**config.mk**
```make
export PLATFORM = asap7
export DESIGN_NAME = pwm
export DESIGN_NICKNAME = d
export VERILOG_FILES = /design/src/rtl/pwm.sv
export SDC_FILE = /design/constraint.sdc
export NUM_CORES = 1
export LEC_CHECK = 0
export ABC_AREA = 1
export BUFFER_PORTS_ARGS = -buffer_cell BUFx4_ASAP7_75t_R
export CAP_MARGIN = 10
export CORE_MARGIN = 1
export CORE_UTILIZATION = 42
export CORNER = TC
export CTS_CLUSTER_SIZE = 30
export DETAILED_ROUTE_END_ITERATION = 10
export PLACE_DENSITY = 0.72
export SYNTH_ARGS = -nofsm -noshare
export SYNTH_HDL_FRONTEND = slang
export SYNTH_SLANG_ARGS = --single-unit
```
**constraint.sdc**
```tcl
# times in ps, capacitances in fF
create_clock -name clk -period 283 [get_ports clk]
set_input_delay 14.15 -clock clk [delete_from_list [all_inputs] [get_ports clk]]
set_output_delay 14.15 -clock clk [all_outputs]
set_load 5 [all_outputs]
```
**src/rtl/pwm.sv**
```systemverilog
// pwm: single-channel pulse-width modulator; PERIOD ticks per period, duty latched at the wrap.
// Defining PWM_PRESCALE_EN adds a clock prescaler so a tick occurs every PRESCALE clocks.
module pwm #(
  parameter int PERIOD   = 100,
  parameter int DUTY_W   = 7,
  parameter int PRESCALE = 1
) (
  input  logic              clk,
  input  logic              sys_rst_n,
  input  logic [DUTY_W-1:0] duty_cycle,
  output logic              out
);

  localparam int CNT_W = (PERIOD > 1) ? $clog2(PERIOD) : 1;
  // duty_q must be able to hold PERIOD itself (constant-high case).
  localparam int DQ_W  = $clog2(PERIOD + 1);

  localparam logic [CNT_W-1:0] CNT_LAST = CNT_W'(PERIOD - 1);
  localparam logic [DQ_W-1:0]  DUTY_MAX = DQ_W'(PERIOD);

  if (PERIOD < 2 || PRESCALE < 1) begin : g_param_check
    $error("pwm: PERIOD must be >= 2 and PRESCALE >= 1");
  end

  logic tick;

`ifdef PWM_PRESCALE_EN
  localparam int PS_W = (PRESCALE > 1) ? $clog2(PRESCALE) : 1;
  localparam logic [PS_W-1:0] PS_LAST = PS_W'(PRESCALE - 1);

  logic [PS_W-1:0] ps_q, ps_d;

  always_comb begin
    tick = (ps_q == PS_LAST);
    ps_d = tick ? '0 : ps_q + PS_W'(1);
  end

  always_ff @(posedge clk or negedge sys_rst_n) begin
    if (!sys_rst_n) begin
      ps_q <= '0;
    end else begin
      ps_q <= ps_d;
    end
  end
`else
  assign tick = 1'b1;
`endif

  logic [CNT_W-1:0] cnt_q, cnt_d;
  logic [DQ_W-1:0]  duty_q, duty_d;
  logic             out_q, out_d;
  logic [DQ_W-1:0]  duty_clamped;
  logic             wrap;

  always_comb begin
    // NOTE: every variable gets a default before any branch, so no latch is inferred.
    duty_clamped = (int'(duty_cycle) > PERIOD) ? DUTY_MAX : DQ_W'(duty_cycle);
    wrap         = (cnt_q == CNT_LAST);
    cnt_d        = cnt_q;
    duty_d       = duty_q;
    out_d        = out_q;

    if (tick) begin
      cnt_d = wrap ? '0 : cnt_q + CNT_W'(1);
      if (wrap) begin
        duty_d = duty_clamped;
      end
      // Compare against the post-edge values so out stays aligned with cnt.
      out_d = (DQ_W'(cnt_d) < duty_d);
    end
  end

  // NOTE: state registers use non-blocking assignments so all flops update together.
  always_ff @(posedge clk or negedge sys_rst_n) begin
    if (!sys_rst_n) begin
      cnt_q  <= '0;
      duty_q <= '0;
      out_q  <= 1'b0;
    end else begin
      cnt_q  <= cnt_d;
      duty_q <= duty_d;
      out_q  <= out_d;
    end
  end

  assign out = out_q;

endmodule

```
==> results of run 1 <==
==> worst min path at each step <==
stage / startpoint / to / slack, ps / cells after the start
global placement: sys_rst_n / cnt_q[0]$_DFF_PN0_ / 21 / 1
finish: duty_cycle[5] / duty_q[5]$_DFF_PN0_ / 5 / 3
detailed placement: sys_rst_n / cnt_q[1]$_DFF_PN0_ / 22 / 1
CTS: duty_cycle[5] / duty_q[5]$_DFF_PN0_ / 4 / 3
global route: duty_cycle[5] / duty_q[5]$_DFF_PN0_ / 4 / 3
floorplan: sys_rst_n / cnt_q[0]$_DFF_PN0_ / -7 / 0
==> final cells by class <==
cell class	count	area (µm²)
inverter	17	0.773
timing repair buffer	20	1.88
clock buffer	4	0.292
fill	204	18.1
tap	46	1.34
sequential	15	5.69
tie	15	0.656
multi-input combinational	89	10.2
==> state kept, by name (all words and copies together), names as in the netlist <==
register and count:
cnt_q 7, duty_q 7, out 1
==> synthesized netlist by cell type <==
cell         count  area [µm²]
NOR2x2           2       0.292
NAND2x1         23        2.01
OAI21x1         10        1.17
XOR2x2           4       0.642
NAND3x1          3       0.481
NOR3x1           4       0.642
AOI21x1         16        1.87
NAND2x2          3       0.437
XNOR2x2          2       0.321
AND2x4           2       0.292
TIEHIx1          1      0.0437
NOR2x1          13        1.14
DFFASRHQNx1     15        5.69
INVx3            1      0.0729
OA21x2           1       0.102
AO21x1           4       0.350
OR4x1            1       0.102
INVx1           16       0.700
BUFx6f           2       0.292
==> critical path, cell delays in order, from the launching register on <==
cell and delay (ps):
DFFASRHQNx1 75, BUFx3 29, NAND2x1 13, NOR2x1 33, AO21x1 37, AOI21x1 16
NOR2x1 15, NAND2x1 16, OAI21x1 11, AOI21x1 13
==> repair_timing <==
item	4_1_cts	5_1_grt
hold endpoints to repair	15	0
setup buffers	1	1
cloned	0	1
pin swaps	0	2
gates resized for setup	0	4
endpoints found under the setup margin	1	1
hold buffers	2	0
==> metal layers <==
metal	global-route usage (%)	vias up
M7	0	-
M6	0	0
M5	2.82	0
M4	1.16	7
M3	11.7	55
M2	10.9	592
M1	-	448
==> power groups by stage <==
stage	clock network [W]	logic [W]	registers, W
3_3_place_gp	0	0.0000124	0.0000488
4_1_cts	0.0000357	0.0000131	0.0000472
5_1_grt	0.0000380	0.0000140	0.0000472
3_5_place_dp	0	0.0000126	0.0000488
6_report	0.0000355	0.0000132	0.0000472
2_1_floorplan	0	0.00000712	0.0000488
==> stage by stage <==
step                      area, µm²  setup slack (ps)  total power (W)  std cells  hold slack (ps)
after floorplan                17.3             -12.1        0.0000559        137            -7.01
after global placement         19.9              4.93        0.0000611        197             21.3
after detailed placement       19.9             -2.10        0.0000614        197             21.7
after CTS                      20.4             0.821        0.0000960        204             3.51
after global routing           20.8             -2.61        0.0000992        206             4.24
final                          20.8              6.77        0.0000959        206             4.53
==> cell families (layout without fill, tap and decap cells) <==
group                  Yosys count  after routing  synth area share [%]
other                            1             15                 0.263
AND/OR/NAND/NOR                 51             52                  32.4
flip-flops                      15             15                  34.2
AO/OA/AOI/OAI                   31             31                  20.9
buffers and inverters           19             41                  6.40
XOR/XNOR                         6              6                  5.78
==> impl_metrics.env, run 1 <==
export IMPL_viasPerCell=5.35
export IMPL_hpwl_um=219
export IMPL_io_pin_count=10
export IMPL_period_minus_slack_ps=276
export IMPL_worstReg2RegStart="cnt_q[3]$_DFF_PN0_"
export IMPL_cp_end_kind="flop"
export IMPL_area_growth_pct=25.0
export IMPL_clk_pin_slew_worst_paths_ps=29
export IMPL_setup_violations_final=0
export IMPL_cts_root_buf="BUFx2"
export IMPL_drv_cap=0
export IMPL_netlist_area_um2=16.6
export IMPL_grt_pass1_wl_um=461
export IMPL_clk_latency_ps=44
export IMPL_r2r_setup_slack_ps=7
export IMPL_port_buffers=9
export IMPL_drt_first_pass_iters=2
export IMPL_path_class="flop to flop"
export IMPL_setup_tns_ps=0
export IMPL_clock_sinks=15
export IMPL_dieArea_um2=68.8
export IMPL_p_sw_share_pct=30.8
export IMPL_ctsHtreeMaxLevel=1
export IMPL_layout_common_cells="22 x NAND2x1, 16 x INVx1, 16 x AOI21x1, 15 x DFFASRHQNx1, 15 x TIEHIx1"
export IMPL_p_int_w=0.0000663
export IMPL_p_leak_nw=17.2
export IMPL_cp_required_ps=311
export IMPL_utilization_pct=53.4
export IMPL_drc_errors=0
export IMPL_die_w_um=8.29
export IMPL_clock_path_buffers=2
export IMPL_cp_startpoint="cnt_q[3]$_DFF_PN0_"
export IMPL_crit_fanout=6
export IMPL_row_count=23
export IMPL_grt_pass1_vias=1126
export IMPL_hp_class="input pin to flop"
export IMPL_vdd_ir_drop_max_uv=1710
export IMPL_synthCells=123
export IMPL_grtUsageTotal_pct=5.44
export IMPL_p_switching_w=0.0000295
export IMPL_final_antenna_net_count=0
export IMPL_drv_slew=0
export IMPL_fmax_mhz=3620
export IMPL_r2r_cells=9
export IMPL_layout_commonest_cell="NAND2x1"
export IMPL_maxSlewHeadroom_pct=78.5
export IMPL_routabilityCongestion=0.468
export IMPL_hold_viol=0
export IMPL_routed_wl_m4_um=21
export IMPL_synth_cell_type_count=19
export IMPL_wl_per_cell_um=1.31
export IMPL_ys_warn_count=1
export IMPL_skew_ps=3.34
export IMPL_drt_iter0_drc=26
export IMPL_comb_power_share_pct=13.7
export IMPL_via_count=1102
export IMPL_wl_m2_um=93
export IMPL_drive_gt1_share_pct=26.9
export IMPL_grt_max_degree=16
export IMPL_critPathCapture="out$_DFF_PN0_"
export IMPL_start_util_pct=42.8
export IMPL_cts_tree="done"
export IMPL_nets=170
export IMPL_ys_ff_latch=15
export IMPL_seqPwrFrac_pct=49.2
export IMPL_status="completed"
export IMPL_cp_start_kind="flop"
export IMPL_seq_area_frac_synth_pct=34.2
export IMPL_coreArea_um2=38.9
export IMPL_cp_arrival_ps=304
export IMPL_worst_pin_slew_ps=68.8
export IMPL_syn_mean_instance_area_um2=0.135
export IMPL_num_antenna_cells=0
export IMPL_cts_buffers_inserted=3
export IMPL_wl_um=269
export IMPL_power_density_nw_per_um2=4610
export IMPL_m3WireLength_um=144
export IMPL_post_route_period_util_pct=97.6
export IMPL_r2r_end="out$_DFF_PN0_"
export IMPL_die_h_um=8.29
export IMPL_pwr_share_clk_pct=37.0
export IMPL_globalRouteOverflowTotal=0
export IMPL_highest_layer="M5"
(Power assumes the default switching activity.)
==> run 2, diff against run 1 <==
--- a/config.mk
+++ b/config.mk
@@ -14,6 +14,7 @@
 export CTS_CLUSTER_SIZE = 30
 export DETAILED_ROUTE_END_ITERATION = 10
 export PLACE_DENSITY = 0.72
+export REMOVE_ABC_BUFFERS = 1
 export SYNTH_ARGS = -nofsm -noshare
 export SYNTH_HDL_FRONTEND = slang
 export SYNTH_SLANG_ARGS = --single-unit
==> run 2 against run 1 <==
Setup slack gained 4.8 ps. Die area did not move. Clock power barely moved. Global-route usage about the same. Sequential power barely moved. Cell count rose by 2.4%. Critical path type unchanged. Critical endpoint unchanged.
==> impl_metrics.env, run 2 (synthesis gave the netlist of run 1 again) <==
export IMPL_cp_required_ps=310
export IMPL_coreArea_um2=38.9
export IMPL_cp_end_kind="flop"
export IMPL_dieArea_um2=68.8
export IMPL_cts_buffers_inserted=3
export IMPL_post_place_ws_ps=7.83
export IMPL_cts_root_buf="BUFx2"
export IMPL_start_util_pct=42.8
export IMPL_power_density_nw_per_um2=4510
export IMPL_fmax_mhz=3680
export IMPL_p_switching_w=0.0000295
export IMPL_grt_pass1_wl_um=467
export IMPL_stdcell_area_um2=21.3
export IMPL_final_antenna_net_count=0
export IMPL_hold_viol=0
export IMPL_routabilityCongestion=0.477
export IMPL_p_leak_nw=18.4
export IMPL_num_antenna_cells=0
export IMPL_grt_max_degree=16
export IMPL_clock_path_buffers=2
export IMPL_worst_pin_slew_ps=68.0
export IMPL_hpwl_um=220
export IMPL_cp_arrival_ps=298
export IMPL_holdWs_ps=4.85
export IMPL_ctsHtreeMaxLevel=1
export IMPL_wl_per_cell_um=1.30
export IMPL_critical_path_slowest_cell="DFFASRHQNx1"
export IMPL_dpl_cell_count=200
export IMPL_crit_fanout=6
export IMPL_die_w_um=8.29
export IMPL_grtUsageTotal_pct=5.43
export IMPL_nets=175
export IMPL_grtUsagem3_pct=11.4
export IMPL_cp_start_kind="flop"
export IMPL_drt_iter0_drc=10
export IMPL_row_count=23
export IMPL_layout_commonest_cell="NAND2x1"
export IMPL_drive_gt1_share_pct=29.1
export IMPL_clk_latency_ps=44
export IMPL_p_sw_share_pct=30.7
export IMPL_crit_family="flip-flops"
export IMPL_port_buffers=9
export IMPL_path_class="flop to flop"
export IMPL_m2_usage_pct=11.7
export IMPL_setup_ws_ps=11.6
export IMPL_setup_violations_final=0
export IMPL_globalRouteOverflowTotal=0
export IMPL_drc_errors=0
export IMPL_placed_area_um2=20.1
export IMPL_maxSlewHeadroom_pct=78.8
export IMPL_clock_sinks=15
export IMPL_rsz0062_at_grt="no"
export IMPL_area_growth_pct=28.1
export IMPL_skew_ps=3.18
export IMPL_status="completed"
export IMPL_hp_class="input pin to flop"
export IMPL_cts_tree="done"
export IMPL_crit_chain="INVx1, NOR3x1, AOI21x1, NOR2x1, NOR2x1, OAI21x1, OAI21x1, AOI21x1"
export IMPL_via_count=1102
export IMPL_vdd_ir_drop_max_uv=1640
export IMPL_cpPeakStageDelay_ps=81
export IMPL_seqPwrFrac_pct=49.1
export IMPL_viasPerCell=5.22
export IMPL_period_minus_slack_ps=271
export IMPL_final_cell_count_no_fill=211
export IMPL_layout_common_cells="22 x NAND2x1, 16 x INVx1, 16 x AOI21x1, 15 x DFFASRHQNx1, 15 x TIEHIx1"
export IMPL_setup_tns_ps=0
export IMPL_clk_pin_slew_worst_paths_ps=28
export IMPL_grt_pass1_vias=1095
export IMPL_comb_power_share_pct=14.0
export IMPL_globalRoute_busiestLayer="M2"
export IMPL_drv_cap=0
export IMPL_pwr_share_clk_pct=36.9
export IMPL_grtUsagem4_pct=1.28
export IMPL_drv_slew=0
export IMPL_p_int_w=0.0000666
export IMPL_wl_um=275
export IMPL_io_pin_count=10
export IMPL_post_route_period_util_pct=95.9
export IMPL_drt_first_pass_iters=2
export IMPL_die_h_um=8.29
export IMPL_worstPathBufferInverterCount=1
## run 2: changes by cell type in the layout (fill, tap and decap cells not counted)
cell | previous run | this run
BUFx3 | 8 | 12
BUFx4f | 1 | 0
BUFx6f | 0 | 2
## run 2: worst paths after layout
path	start	to	slack (ps)	cells past startpoint
worst max-delay path	cnt_q[2]$_DFF_PN0_	out$_DFF_PN0_	12	8
worst min-delay path	duty_cycle[5]	duty_q[5]$_DFF_PN0_	5	3
worst max register to register	cnt_q[2]$_DFF_PN0_	out$_DFF_PN0_	12	8
worst min register to register	duty_q[6]$_DFF_PN0_	duty_q[6]$_DFF_PN0_	63	1
max in group asynchronous	sys_rst_n	duty_q[2]$_DFF_PN0_	254	3
min in group asynchronous	sys_rst_n	duty_q[1]$_DFF_PN0_	8	3
## run 2: area by class of cell
cell class              count  area (µm²)
tie cells                  15       0.656
inverters                  17       0.773
repair buffers             25        2.41
multi-input cells          89        10.2
fillers                   194        17.6
well taps                  46        1.34
clock buffers               4       0.292
flip-flops and latches     15        5.69
## run 2: metal layers
| metal | routed length, µm | part of all wire [%] |
|---|---|---|
| M3 | 146 | 53 |
| M7 | 0 | 0 |
| M4 | 16 | 5.8 |
| M5 | 6 | 2.2 |
| M2 | 105 | 38 |
| M6 | 0 | 0 |
## run 2: per-stage QoR
stage                     total power [W]  utilization (%)
after floorplan                 0.0000559                -
final                           0.0000961             54.8
after CTS                       0.0000958             52.8
after global placement          0.0000612             51.6
after detailed placement        0.0000614             51.6
after global routing            0.0000988             54.8
## run 2: worst min-delay path, delay by kind of cell
family	cells	cell delay, ps
buf+inv	2	34
compound gates	1	18
## run 2: timing repair
action,CTS,global route
endpoints found under the hold margin,15,0
hold buffers,2,0
setup endpoints to repair,0,1
gates resized for setup,0,6
setup buffers,0,4
## run 2: power by group through the flow
stage	Clock, W	Sequential (W)	Combinational [W]
floorplan	0	0.0000488	0.00000712
global placement	0	0.0000488	0.0000124
detailed placement	0	0.0000488	0.0000126
CTS	0.0000355	0.0000472	0.0000131
global route	0.0000373	0.0000472	0.0000143
finish	0.0000355	0.0000472	0.0000134
==> run 3, diff against run 2 <==
--- a/config.mk
+++ b/config.mk
@@ -13,6 +13,7 @@
 export CORNER = TC
 export CTS_CLUSTER_SIZE = 30
 export DETAILED_ROUTE_END_ITERATION = 10
+export HOLD_SLACK_MARGIN = 6.0
 export PLACE_DENSITY = 0.72
 export REMOVE_ABC_BUFFERS = 1
 export SYNTH_ARGS = -nofsm -noshare
==> run 3 against run 2 <==
Sequential share of layout area shrank 0.091 points. Core utilization grew 0.19 points. Global-route usage is the same. Critical path type unchanged. Highest routed layer unchanged.
==> impl_metrics.env, run 3 (synthesis gave the netlist of run 1 again) <==
export IMPL_status="completed"
export IMPL_cp_startpoint="cnt_q[2]$_DFF_PN0_"
export IMPL_num_antenna_cells=0
export IMPL_viasPerCell=5.24
export IMPL_die_w_um=8.29
export IMPL_path_class="flop to flop"
export IMPL_power_density_nw_per_um2=4510
export IMPL_setup_violations_final=0
export IMPL_drive_gt1_share_pct=29.5
export IMPL_fill_cells=195
export IMPL_row_count=23
export IMPL_cp_start_kind="flop"
export IMPL_period_minus_slack_ps=271
export IMPL_grt_pass1_wl_um=467
export IMPL_hpwl_um=220
export IMPL_r2r_cells=8
export IMPL_maxSlewHeadroom_pct=78.5
export IMPL_drt_first_pass_iters=2
export IMPL_clk_latency_ps=44
export IMPL_drc_errors=0
export IMPL_clock_sinks=15
export IMPL_area_growth_pct=28.6
export IMPL_holdWs_ps=5.88
export IMPL_grt_pass1_vias=1102
export IMPL_nets=176
export IMPL_fmax_mhz=3680
export IMPL_cp_end_kind="flop"
export IMPL_port_buffers=9
export IMPL_grt_max_degree=16
export IMPL_layout_common_cells="22 x NAND2x1, 16 x INVx1, 16 x AOI21x1, 15 x DFFASRHQNx1, 15 x TIEHIx1"
export IMPL_cts_tree="done"
export IMPL_wl_per_cell_um=1.30
export IMPL_die_h_um=8.29
export IMPL_io_pin_count=10
export IMPL_worstHoldStart="duty_cycle[6]"
export IMPL_worstReg2RegStart="cnt_q[2]$_DFF_PN0_"
export IMPL_hold_viol=0
export IMPL_cts_buffers_inserted=3
export IMPL_wl_um=275
export IMPL_drv_slew=0
export IMPL_clk_pin_slew_worst_paths_ps=29
export IMPL_routabilityCongestion=0.477
export IMPL_holdPathStages=3
export IMPL_grtUsageTotal_pct=5.43
export IMPL_coreArea_um2=38.9
export IMPL_cp_arrival_ps=298
export IMPL_worst_pin_slew_ps=68.7
export IMPL_dieArea_um2=68.8
export IMPL_cp_required_ps=310
export IMPL_globalRouteOverflowTotal=0
export IMPL_rsz0062_at_grt="no"
export IMPL_layout_commonest_cell="NAND2x1"
export IMPL_skew_ps=3.13
export IMPL_start_util_pct=42.8
export IMPL_vdd_ir_drop_max_uv=1640
export IMPL_clock_path_buffers=2
export IMPL_crit_fanout=6
export IMPL_p_leak_nw=18.5
export IMPL_dpl_cell_count=200
export IMPL_post_route_period_util_pct=95.9
export IMPL_final_antenna_net_count=0
export IMPL_via_count=1111
export IMPL_ctsHtreeMaxLevel=1
export IMPL_hp_class="input pin to flop"
export IMPL_cts_root_buf="BUFx2"
export IMPL_drv_cap=0
export IMPL_final_cell_count_no_fill=212
export IMPL_drt_iter0_drc=12
run 3: cell types whose count changed in the layout (fill, tap and decap cells not counted), sizes merged:
cell  delta
BUF      +1
run 3: where the power goes:
group / internal (W) / leakage, nW / switching (W)
combinational: 0.00000539 / 15.4 / 0.00000825
clock: 0.0000144 / 0.273 / 0.0000211
sequential: 0.0000470 / 2.77 / 0.000000214
total: 0.0000668 / 18.5 / 0.0000296
run 3: layout make-up:
cell class,instances,area (µm²),area share (%)
Timing Repair Buffer,26,2.48,11.6
Sequential cell,15,5.69,26.6
Tap cell,46,1.34,6.27
Clock buffer,4,0.292,1.36
Tie cell,15,0.656,3.07
Inverter,17,0.773,3.61
Multi-Input combinational cell,89,10.2,47.5
run 3: routing by layer:
metal / vias up / global-route usage (%) / wire length [µm]
M4: 6 / 1.40 / 17
M2: 605 / 11.6 / 104
M6: 0 / 0 / 0
M5: 0 / 2.05 / 6
M1: 460 / - / -
M3: 40 / 11.4 / 146
M7: - / 0 / 0
run 3: path summary, 6_finish.rpt:
kind	endpoint	slack [ps]
max	out$_DFF_PN0_	12
min	duty_q[6]$_DFF_PN0_	6
max reg2reg	out$_DFF_PN0_	12
min reg2reg	duty_q[6]$_DFF_PN0_	63
max in group asynchronous	duty_q[2]$_DFF_PN0_	253
min in group asynchronous	cnt_q[2]$_DFF_PN0_	8
run 3: critical path, cell delays in order (launching register included):
cell,delay (ps)
DFFASRHQNx1,81
INVx1,25
NOR3x1,36
AOI21x1,27
NOR2x1,25
NOR2x1,16
OAI21x1,15
OAI21x1,14
AOI21x1,13
run 3: stage by stage:
stage	utilization (%)	total power, W	TNS, ps	area [µm²]	setup WS (ps)
2_1_floorplan	-	0.0000559	-17.7	17.0	-17.7
3_3_place_gp	51.6	0.0000612	0	20.1	12.4
3_5_place_dp	51.6	0.0000614	0	20.1	7.83
4_1_cts	53.0	0.0000961	0	20.6	5.83
5_1_grt	55.0	0.0000991	0	21.4	1.14
6_report	55.0	0.0000964	0	21.4	11.6
run 3: what timing repair did:
| action | CTS | global route |
|---|---|---|
| setup buffers | 0 | 4 |
| hold buffers | 3 | 0 |
| resized for setup | 0 | 6 |
| hold endpoints to repair | 16 | 0 |
| setup endpoints to repair | 0 | 1 |
